$ cat src/rtl/periph_test_sequencer_pkg.sv
// rtl/periph_test_sequencer_pkg.sv - shared types and constants for the peripheral test sequencer
package periph_test_sequencer_pkg;

    typedef enum logic [2:0] {
        ST_IDLE,
        ST_WRITE_DATA,
        ST_WRITE_CTRL,
        ST_POLL,
        ST_READ_DATA,
        ST_DONE
    } state_t;

    typedef enum logic [1:0] {
        MODE_FULL      = 2'b00,
        MODE_TX_ONLY   = 2'b01,
        MODE_READ_ONLY = 2'b10,
        MODE_FULL_ALT  = 2'b11
    } mode_t;

    localparam logic [31:0] DEFAULT_CTRL_WORD = 32'h0000_0FD1;

    // Test pattern byte for word idx: (idx + seed) mod 256
    function automatic logic [7:0] pattern8(input logic [31:0] idx, input logic [31:0] seed);
        logic [31:0] sum;
        sum = idx + seed;
        return sum[7:0];
    endfunction

endpackage

$ cat src/rtl/periph_test_sequencer_hold_counter.sv
// rtl/periph_test_sequencer_hold_counter.sv - cycle counter with load and terminal-count expire
module hold_counter #(
    parameter int TERM = 10
) (
    input  logic clk,
    input  logic reset,
    input  logic load,
    output logic expire
);

    localparam int W = $clog2(TERM + 1);

    logic [W-1:0] cnt;

    // load restarts the count so the cycle after a load is cycle 0 of a new hold
    always_ff @(posedge clk) begin
        if (reset || load) begin
            cnt <= '0;
        end else begin
            cnt <= cnt + W'(1);
        end
    end

    assign expire = (cnt == W'(TERM - 1));

endmodule

$ cat src/rtl/periph_test_sequencer.sv
// rtl/periph_test_sequencer.sv - write/poll/readback test sequencer for a register-mapped peripheral
module periph_test_sequencer
    import periph_test_sequencer_pkg::*;
#(
    parameter int          DEPTH        = 256,
    parameter int          DATA_W       = 32,
    parameter int          WR_HOLD      = 10,
    parameter int          RD_HOLD      = 10,
    parameter logic [31:0] CTRL_WORD    = DEFAULT_CTRL_WORD,
    parameter int          BUSY_BIT     = 0,
    parameter int          POLL_TIMEOUT = 4096,
    parameter int          SEED         = 0
) (
    input  logic              clk_i,
    input  logic              reset_i,
    input  logic              start_i,
    input  logic [1:0]        mode_i,
    input  logic [DATA_W-1:0] salida_i,
    output logic              wr_i,
    output logic              reg_sel_i,
    output logic [DATA_W-1:0] entrada_i,
    output logic [31:0]       addr_i,
    output logic              busy_o,
    output logic              done_o,
    output logic              timeout_o,
    output logic [15:0]       err_count_o
);

    localparam int             IW   = (DEPTH > 1) ? $clog2(DEPTH) : 1;
    localparam logic [IW-1:0]  LAST = IW'(DEPTH - 1);

    state_t        state;
    mode_t         mode;
    logic [IW-1:0] idx;

    logic wr_exp, rd_exp, poll_exp;
    logic wr_load, rd_load, poll_load;

    function automatic logic [DATA_W-1:0] pat(input logic [IW-1:0] i);
        return DATA_W'(pattern8(32'(i), 32'(SEED)));
    endfunction

    // Hold counters sit at zero outside their state and restart at every word boundary
    always_comb begin
        wr_load   = 1'b1;
        rd_load   = 1'b1;
        poll_load = 1'b1;
        if (state == ST_WRITE_DATA || state == ST_WRITE_CTRL) wr_load = wr_exp;
        if (state == ST_READ_DATA) rd_load = rd_exp;
        if (state == ST_POLL) poll_load = 1'b0;
    end

    hold_counter #(.TERM(WR_HOLD)) u_wr_hold (
        .clk    (clk_i),
        .reset  (reset_i),
        .load   (wr_load),
        .expire (wr_exp)
    );

    hold_counter #(.TERM(RD_HOLD)) u_rd_hold (
        .clk    (clk_i),
        .reset  (reset_i),
        .load   (rd_load),
        .expire (rd_exp)
    );

    hold_counter #(.TERM(POLL_TIMEOUT)) u_poll_hold (
        .clk    (clk_i),
        .reset  (reset_i),
        .load   (poll_load),
        .expire (poll_exp)
    );

    always_ff @(posedge clk_i) begin
        if (reset_i) begin
            state       <= ST_IDLE;
            mode        <= MODE_FULL;
            idx         <= '0;
            wr_i        <= 1'b0;
            reg_sel_i   <= 1'b0;
            entrada_i   <= '0;
            addr_i      <= '0;
            busy_o      <= 1'b0;
            done_o      <= 1'b0;
            timeout_o   <= 1'b0;
            err_count_o <= '0;
        end else begin
            done_o <= 1'b0;
            case (state)
                ST_IDLE: begin
                    if (start_i) begin
                        mode        <= mode_t'(mode_i);
                        err_count_o <= '0;
                        timeout_o   <= 1'b0;
                        busy_o      <= 1'b1;
                        idx         <= '0;
                        addr_i      <= '0;
                        reg_sel_i   <= 1'b1;
                        if (mode_i == MODE_READ_ONLY) begin
                            state     <= ST_READ_DATA;
                            wr_i      <= 1'b0;
                            entrada_i <= '0;
                        end else begin
                            state     <= ST_WRITE_DATA;
                            wr_i      <= 1'b1;
                            entrada_i <= pat('0);
                        end
                    end
                end
                ST_WRITE_DATA: begin
                    if (wr_exp) begin
                        if (idx == LAST) begin
                            state     <= ST_WRITE_CTRL;
                            idx       <= '0;
                            addr_i    <= '0;
                            reg_sel_i <= 1'b0;
                            entrada_i <= DATA_W'(CTRL_WORD);
                        end else begin
                            idx       <= idx + IW'(1);
                            addr_i    <= 32'(idx) + 32'd1;
                            entrada_i <= pat(idx + IW'(1));
                        end
                    end
                end
                ST_WRITE_CTRL: begin
                    if (wr_exp) begin
                        state     <= ST_POLL;
                        wr_i      <= 1'b0;
                        entrada_i <= '0;
                    end
                end
                ST_POLL: begin
                    if (!salida_i[BUSY_BIT]) begin
                        if (mode == MODE_TX_ONLY) begin
                            state     <= ST_DONE;
                            done_o    <= 1'b1;
                            busy_o    <= 1'b0;
                        end else begin
                            state     <= ST_READ_DATA;
                            reg_sel_i <= 1'b1;
                            addr_i    <= '0;
                            idx       <= '0;
                        end
                    end else if (poll_exp) begin
                        // Peripheral never went idle: readback would be meaningless
                        state     <= ST_DONE;
                        done_o    <= 1'b1;
                        busy_o    <= 1'b0;
                        timeout_o <= 1'b1;
                    end
                end
                ST_READ_DATA: begin
                    if (rd_exp) begin
                        if (salida_i != pat(idx) && err_count_o != 16'hFFFF) begin
                            err_count_o <= err_count_o + 16'd1;
                        end
                        if (idx == LAST) begin
                            state     <= ST_DONE;
                            done_o    <= 1'b1;
                            busy_o    <= 1'b0;
                            reg_sel_i <= 1'b0;
                            addr_i    <= '0;
                            idx       <= '0;
                        end else begin
                            idx    <= idx + IW'(1);
                            addr_i <= 32'(idx) + 32'd1;
                        end
                    end
                end
                ST_DONE: begin
                    state <= ST_IDLE;
                end
                default: begin
                    state <= ST_IDLE;
                end
            endcase
        end
    end

endmodule

$ cat config.mk
export PLATFORM = asap7
export DESIGN_NAME = periph_test_sequencer
export DESIGN_NICKNAME = d
export VERILOG_FILES = /design/src/rtl/periph_test_sequencer_pkg.sv /design/src/rtl/periph_test_sequencer_hold_counter.sv /design/src/rtl/periph_test_sequencer.sv
export SDC_FILE = /design/constraint.sdc
export NUM_CORES = 1
export LEC_CHECK = 0
export ABC_AREA = 0
export BUFFER_PORTS_ARGS = -buffer_cell BUFx2_ASAP7_75t_R
export CAP_MARGIN = 20
export CORE_UTILIZATION = 39
export CORNER = TC
export CTS_CLUSTER_DIAMETER = 20
export DETAILED_ROUTE_END_ITERATION = 7
export GPL_TIMING_DRIVEN = 0
export PLACE_DENSITY = 0.72
export SYNTH_ARGS = -nofsm -noshare
export SYNTH_HDL_FRONTEND = slang
export SYNTH_HIERARCHICAL = 1
export SYNTH_MINIMUM_KEEP_SIZE = 0
export SYNTH_SLANG_ARGS = --single-unit
$ cat constraint.sdc
# times in ps, capacitances in fF
create_clock -name clk_i -period 920 [get_ports clk_i]
set_clock_uncertainty 15 [all_clocks]
set_input_delay 138 -clock clk_i [delete_from_list [all_inputs] [get_ports clk_i]]
set_output_delay 138 -clock clk_i [all_outputs]
set_load 1 [all_outputs]
==> impl_metrics.tcl, run 1 <==
set metrics [dict create \
    status "finished clean" \
    crit_required_ps 955 \
    intPower_uw 158.4 \
    die_w_um 14.07 \
    yosys.area_share.simple 0.2767 \
    power_density_mw_per_mm2 3438 \
    crit_start "u_poll_hold/cnt[0]$_SDFF_PP0_" \
    crit_path_max_fanout 6 \
    rows 44 \
    worstPathArrival_ps 422 \
    fmax_ghz 2.585 \
    async_reset_ff_frac 0 \
    seq_power_share 0.400 \
    wl_m2_um 421 \
    yosysTopAreaCell "DFFHQNx1" \
    finalMaxSlewViolations 0 \
    path_cells "OR5x2, NOR3x1, AND3x1, OR5x1, OA21x2, OA211x2, AND4x1, OA31x2" \
    relSlewSlack 0.7529 \
    synth-main-ff-cell "DFFHQNx1" \
    routed-wl-m4_um 109 \
    wl_per_cell_um 1.671 \
    clk-insertion-delay-late_ps 62 \
    setup_ws_ps 533.1 \
    drt_iter0_markers 75 \
    synth.top_cell.area_share 0.3282 \
    die_y_um 14.07 \
    layout-drive-gt1-share 0.4206 \
    cts_setup_buffers 0 \
    hold_viol 0 \
    cts_max_level 3 \
    yosysMostFrequentCell "DFFHQNx1" \
    num_vias 4395 \
    grt_usage 0.07343 \
    cp_slowest_stage_delay_ps 73 \
    setup_viol 0 \
    grt_max_degree 11 \
    vias_per_cell 6.288 \
    first_global_vias 4237 \
    final_nets 643 \
    antennaDiodeCount 0 \
    cts_resized 0 \
    syn_inst 475 \
    hp-start "err_count_o[13]$_SDFFE_PP0P_" \
    stdcell_count 699 \
    fin_crit_sh 0.4205 \
    synth_warnings 35 \
    p_comb_frac 0.338 \
    io_pins 122 \
    cts_buffers 9 \
    dr_wl_m3_um 579 \
    finalWirelength_um 1168 \
    initial_core_util 0.3975 \
    grt_pass1_wl_um 1894 \
    postCtsHoldBufs 0 \
    clk_pin_slew_ps 21 \
    synth_area_per_cell_sq_um 0.1197 \
    p_leak_uw 0.06505 \
    overflow 0 \
    synth_xor_area_frac 0.05436 \
    crit-reg2reg-launch "u_poll_hold/cnt[0]$_SDFF_PP0_" \
    ys_top_cells_by_count "64 x DFFHQNx1, 61 x INVx1, 58 x BUFx2" \
    cts_buffer_depth 2 \
    route.detailed.drc 0 \
    critPathLaunchType "flip-flop" \
    switchingPower_uw 77.65 \
    yosys-top-cells-area "DFFHQNx1 33%, BUFx2 7.4%, INVx1 4.7%" \
    clkSinkCount 64 \
    placed_area_sq_um 66.92 \
    ys_types 37 \
    worst_pin_slew_ps 79.09 \
    seq_area_frac_synth 0.3282 \
    finalCriticalPeriod_ps 386.9 \
    tns_ps 0 \
    cts_tree "done" \
    core_area_sq_um 143.1 \
    switching_share 0.3288 \
    slowest_stage "OR5x2" \
    die_area_sq_um 198.1 \
    synth-compound-area-share 0.2085 \
    io_buffers 77 \
    end_kind "flip-flop" \
    finalInstanceArea_sq_um 68.70 \
    maxCapViolCount 0 \
    place_congestion 0.5557 \
    vdd_drop_max_mv 1.162 \
    rsz0062_at_grt "false" \
    synth.ff_latch_count 64 \
    synthAdderAreaFrac 0 \
    hpwl_um 948.5 \
    placedCellCount 683 \
    synth_comb_area_leader "simple AND/OR/NAND/NOR gates" \
    area_delta_synth_final_pct 20.82 \
    syn_area_sq_um 56.86 \
    path_class "reg -> reg" \
    detail-route-antenna-nets 0 \
    drtPass1Iterations 3 \
    clockPowerShare 0.262 \
    post-place-ws_ps 480.5 \
    cts_root_buf "BUFx4" \
    hp-class "reg -> reg" \
]
## power by group through the flow
stage | combinational, uW | sequential [uW] | clock, uW
floorplan | 66.3 | 97.5 | 0
global placement | 78.8 | 97.8 | 0
detailed placement | 79.4 | 97.9 | 0
CTS | 79.6 | 94.4 | 62.7
global route | 84.0 | 94.7 | 65.1
finish | 79.9 | 94.4 | 61.9
## cell usage in the layout, fill, tap and decap left out, drive strengths merged, types with 21 or more instances in the layout
| cell | instances |
|---|---|
| BUF | 155 |
| DFFHQN | 64 |
| INV | 62 |
| TIELO | 44 |
| AND2 | 29 |
| OR4 | 26 |
| AO21 | 26 |
| NAND2 | 23 |
| OA21 | 21 |
| OR3 | 21 |
## flip-flops by register name (all words and copies together), names as in the netlist, 2 cells and up
name	cells
err_count_o	16
u_wr_hold/cnt	4
entrada_i	9
u_poll_hold/cnt	13
mode	2
state	3
u_rd_hold/cnt	4
idx	7
## routing by layer
layer,part of all wire,GRT usage
M7,0,0
M6,0,0
M5,0.049,0.02386
M4,0.093,0.02975
M3,0.50,0.1523
M2,0.36,0.1509
## cells by family (layout without fill, tap and decap cells)
logic type / Yosys count / in the layout
simple gates: 163 / 163
compound gates: 104 / 104
xor+xnor: 19 / 19
flops: 64 / 64
other cells: 1 / 44
buf+inv: 124 / 217
## area by class of cell
class | instances | area, sq um
repair buffers | 77 | 5.613
fillers | 792 | 74.36
tie cells | 44 | 1.925
multi-input cells | 286 | 30.68
clock buffers | 15 | 1.706
well taps | 88 | 2.566
clock inverters | 1 | 0.07290
plain buffers | 63 | 4.811
inverters | 61 | 2.668
flip-flops and latches | 64 | 18.66
## stage by stage
step / util / total power (uW) / hold slack (ps)
CTS: 0.4802 / 236.7 / 44.17
finish: 0.4802 / 236.2 / 43.58
detailed placement: 0.4678 / 177.4 / 44.00
floorplan: - / 163.8 / 39.46
global route: 0.4802 / 243.7 / 46.59
global placement: 0.4678 / 176.6 / 43.46
## critical path: cells and delay by family (launching register included)
| family | cells | cell delay, ps |
|---|---|---|
| flip-flops | 1 | 72 |
| AO/OA/AOI/OAI | 3 | 86 |
| AND/OR/NAND/NOR | 5 | 200 |
## final timing paths
kind                                  endpoint  slack (ps)  depth (start not counted)
setup / recovery         state[1]$_SDFFE_PP0P_         533                          8
setup reg to reg         state[1]$_SDFFE_PP0P_         533                          8
hold / removal    err_count_o[13]$_SDFFE_PP0P_          44                          1
hold reg to reg   err_count_o[13]$_SDFFE_PP0P_          44                          1
No activity file was read; power rests on OpenSTA's default activity.
==> run 2: changes to the inputs <==
clock period = 390 ps   (was 920 ps; I/O delays follow)
==> run 2 against run 1 <==
Net effect:
- total power is 140% higher
- worst hold slack worse by 30 ps
- critical endpoint unchanged
- largest power group unchanged
- largest cell class unchanged
- register-to-register slack worse by 520 ps
==> impl_metrics.tcl, run 2 (synthesized netlist as in run 1, its figures left out) <==
set metrics [dict create \
    vias_per_cell 6.281 \
    rows 44 \
    fillers 792 \
    finalCriticalPeriod_ps 380.5 \
    hp-start "mode_i[1]" \
    end_kind "flip-flop" \
    cts_max_level 3 \
    postCtsHoldBufs 0 \
    antennaDiodeCount 0 \
    fmax_ghz 2.628 \
    die_y_um 14.07 \
    relSlewSlack 0.7514 \
    critPathLaunchType "flip-flop" \
    overflow 0 \
    hold_depth 2 \
    place_congestion 0.5557 \
    largest_register_ffs 16 \
    io_buffers 77 \
    tns_ps 0 \
    hp-class "in -> reg" \
    layout-drive-gt1-share 0.4235 \
    die_w_um 14.07 \
    final_common_cell "BUFx2" \
    power_density_mw_per_mm2 8081 \
    layout_common_cells "137 x BUFx2, 64 x DFFHQNx1, 61 x INVx1" \
    vdd_drop_max_mv 2.740 \
    hpwl_um 948.5 \
    multi_input_area_sq_um 30.68 \
    cts_resized 0 \
    crit_path_max_fanout 5 \
    r2r_setup_slack_ps 9 \
    setup_viol 0 \
    io_pins 122 \
    drtPass1Iterations 3 \
    crit_required_ps 425 \
    grt_pass1_wl_um 1894 \
    grt_max_degree 11 \
    clk-insertion-delay-late_ps 62 \
    wl_per_cell_um 1.672 \
    p_leak_uw 0.06567 \
    rr_worst_depth 8 \
    worst_pin_slew_ps 79.54 \
    reg_top3 "err_count_o: 16 flops, u_poll_hold/cnt: 13 flops, entrada_i: 9 flops" \
    path_class "reg -> reg" \
    initial_core_util 0.3975 \
    cts_setup_buffers 0 \
    crit_start "u_poll_hold/cnt[2]$_SDFF_PP0_" \
    final_nets 646 \
    largest_register "err_count_o" \
    finalWirelength_um 1174 \
    cts_root_buf "BUFx4" \
    route.detailed.drc 0 \
    cts_tree "done" \
    clk_pin_slew_ps 21 \
    cts_buffers 9 \
    first_global_vias 4237 \
    detail-route-antenna-nets 0 \
    stdcell_count 702 \
    clkSinkCount 64 \
    maxCapViolCount 0 \
    regArea_sq_um 18.66 \
    grt_usage 0.07343 \
    cts_buffer_depth 2 \
    worstPathArrival_ps 416 \
    core_area_sq_um 143.1 \
    crit-reg2reg-launch "u_poll_hold/cnt[2]$_SDFF_PP0_" \
    area_delta_synth_final_pct 21.28 \
    fin_crit_sh 0.9757 \
    status "finished clean" \
    die_area_sq_um 198.1 \
    finalMaxSlewViolations 0 \
    num_vias 4409 \
    rsz0062_at_grt "false" \
    drt_iter0_markers 73 \
    placedCellCount 683 \
    hold_viol 0 \
]
==> run 2: cell count changes in the layout (fill, tap and decap cells not counted) <==
cell | before | now
BUFx3 | 2 | 5
==> run 2: layout make-up <==
class                      instances  area share
timing repair buffer              80     0.08520
clock inverter                     1    0.001057
sequential                        64      0.2706
tap                               88     0.03721
clock buffer                      15     0.02474
inverter                          61     0.03869
tie                               44     0.02791
multi-input combinational        286      0.4448
buffer                            63     0.06977
==> run 2: final timing paths <==
| check | endpoint |
|---|---|
| min | mode[1]$_SDFFE_PP0P_ |
| min reg2reg | err_count_o[13]$_SDFFE_PP0P_ |
| max | state[1]$_SDFFE_PP0P_ |
| max reg2reg | state[1]$_SDFFE_PP0P_ |
==> run 2: worst max-delay path, cell delays in order, from the launching register on <==
cell	delay, ps
DFFHQNx1	66
OR5x2	74
NOR3x1	33
AND3x1	34
OR5x1	24
OA21x2	23
OA211x2	36
AND4x1	36
OA31x2	27
==> run 2: metrics by stage <==
step	area, sq um	hold WS, ps	power, uW	setup slack, ps	utilization
3_3_place_gp	66.92	43.46	416.6	9.650	0.4678
2_1_floorplan	58.74	39.46	386.3	25.12	-
6_report	68.96	14.00	557.3	9.487	0.4821
4_1_cts	68.70	12.02	558.3	5.866	0.4802
5_1_grt	68.96	10.54	575.2	1.759	0.4821
3_5_place_dp	66.92	44.00	418.3	5.208	0.4678
==> run 2: metal layers <==
layer  vias up  routed length, um  GRT usage
M1        1797                  -          -
M2        2274                425     0.1509
M3         250                583     0.1523
M4          88                107    0.02975
M5           0                 58    0.02386
M6           0                  0          0
M7           -                  0          0
==> run 2: power breakdown <==
part           internal, uW  leakage [uW]  switching (uW)
clock network          78.0       0.00217            68.2
registers               215        0.0141            7.78
logic                  81.5        0.0494             107
total                   374        0.0657             183
==> run 3: changes to the inputs <==
CORE_UTILIZATION = 54   (was 39)
PLACE_DENSITY = 0.91   (was 0.72)
==> run 3 against run 2 <==
Net effect:
- total power fell by 2.2%
- critical path depth did not move
- design area fell by 0.93%
- core utilization rose by 19 points
- global-route usage rose by 1.9 points
- critical path type unchanged
- flip-flop and latch count did not move
- first-iteration DRC count fell by 5.5%
==> impl_metrics.tcl, run 3 (synthesized netlist as in run 1, its figures left out) <==
set metrics [dict create \
    largest_register "err_count_o" \
    hpwl_um 934.5 \
    switchingPower_uw 182.9 \
    p_leak_uw 0.06542 \
    fin_crit_sh 0.9782 \
    clk_pin_slew_ps 32 \
    crit_required_ps 425 \
    critPathLaunchType "flip-flop" \
    detail-route-antenna-nets 0 \
    final_nets 646 \
    overflow 0 \
    path_cells "OR5x2, NOR3x1, AND3x1, OR5x1, OA21x2, OA211x2, AND4x1, OA31x2" \
    stdcell_count 686 \
    finalInstanceArea_sq_um 68.32 \
    final_common_cell "BUFx2" \
    grt_util_m2 0.1875 \
    finalWirelength_um 1169 \
    cp.buffers_inverters 0 \
    drtPass1Iterations 4 \
    crit_path_max_fanout 5 \
    end_kind "flip-flop" \
    largest_register_ffs 16 \
    clk-insertion-delay-late_ps 63 \
    r2r_setup_slack_ps 9 \
    core_area_sq_um 102.0 \
    drt_iter0_markers 69 \
    cp_slowest_stage_delay_ps 72 \
    p_comb_frac 0.346 \
    reg_top3 "err_count_o: 16 flops, u_poll_hold/cnt: 13 flops, entrada_i: 9 flops" \
    maxCapViolCount 0 \
    finalCriticalPeriod_ps 381.5 \
    antennaDiodeCount 0 \
    clkSinkCount 64 \
    setup_viol 0 \
    grt_usage 0.09262 \
    fillers 536 \
    hp-class "in -> reg" \
    wl_per_cell_um 1.704 \
    worstPathArrival_ps 417 \
    path_class "reg -> reg" \
    grt.m4_usage 0.02994 \
    layout_common_cells "144 x BUFx2, 64 x DFFHQNx1, 61 x INVx1" \
    worst_pin_slew_ps 81.10 \
    route.detailed.drc 0 \
    finalMaxSlewViolations 0 \
    fmax_ghz 2.621 \
    relSlewSlack 0.7466 \
    rsz0062_at_grt "false" \
    placedCellCount 669 \
    place_congestion 0.5412 \
    gr-usage-m3 0.1950 \
    die_w_um 12.26 \
    hold_viol 0 \
    switching_share 0.3356 \
    area_delta_synth_final_pct 20.15 \
    die_area_sq_um 150.3 \
    initial_core_util 0.5577 \
    vias_per_cell 6.555 \
    power_density_mw_per_mm2 7979 \
    grt_max_degree 11 \
    die_y_um 12.26 \
    grt_pass1_wl_um 1846 \
    clockPowerShare 0.246 \
    num_vias 4497 \
    status "finished clean" \
    intPower_uw 362.1 \
    cts_max_level 3 \
    placed_area_sq_um 66.51 \
    cpLargestDelayFamily "simple AND/OR/NAND/NOR gates" \
    cts_buffers 9 \
    io_buffers 77 \
    rows 37 \
    first_global_vias 4225 \
    cts_tree "done" \
    worst_hold_slack_ps 12.31 \
    cts_root_buf "BUFx2" \
    tns_ps 0 \
    postCtsHoldBufs 0 \
    io_pins 122 \
    seq_power_share 0.408 \
    top_usage_layer "M3" \
    vdd_drop_max_mv 3.775 \
    layout-drive-gt1-share 0.4216 \
    slowest_stage "OR5x2" \
    cts_buffer_depth 2 \
]
run 3: timing repair:
action	CTS	global route
setup endpoints to repair	0	1
gates resized for setup	0	0
setup buffers	0	3
run 3: power by group through the flow:
stage,combinational [uW],clock [uW],sequential [uW]
after floorplan,156,0,230
after global placement,184,0,231
after detailed placement,186,0,231
after CTS,187,134,222
after global routing,196,140,223
final,189,134,222
run 3: layer usage:
layer / vias to the layer above / wire (um)
M1: 1794 / -
M2: 2295 / 400
M3: 318 / 585
M4: 86 / 117
M5: 2 / 66
M6: 2 / 0
M7: - / 0
run 3: final timing paths:
kind,cells after the start,startpoint,endpoint
worst max-delay path,8,u_poll_hold/cnt[2]$_SDFF_PP0_,state[1]$_SDFFE_PP0P_
worst min-delay path,2,mode_i[1],mode[1]$_SDFFE_PP0P_
worst max register to register,8,u_poll_hold/cnt[2]$_SDFF_PP0_,state[1]$_SDFFE_PP0P_
worst min register to register,1,err_count_o[13]$_SDFFE_PP0P_,err_count_o[13]$_SDFFE_PP0P_
run 3: metrics by stage:
step           utilization  worst slack [ps]  total power, uW
2_1_floorplan            -             25.12            386.3
3_3_place_gp        0.6524             11.99            414.4
3_5_place_dp        0.6524             7.935            417.8
4_1_cts             0.6675             5.993            543.3
5_1_grt             0.6701             1.949            558.7
6_report            0.6701             8.517            545.2
run 3: cell type report:
type / count / area, sq um / area share
plain buffers: 63 / 4.811 / 0.07042
flip-flops and latches: 64 / 18.66 / 0.2732
multi-input cells: 286 / 30.68 / 0.4490
tie cells: 44 / 1.925 / 0.02817
well taps: 74 / 2.158 / 0.03158
inverters: 61 / 2.668 / 0.03905
clock buffers: 13 / 1.473 / 0.02155
clock inverters: 1 / 0.07290 / 0.001067
repair buffers: 80 / 5.876 / 0.08600
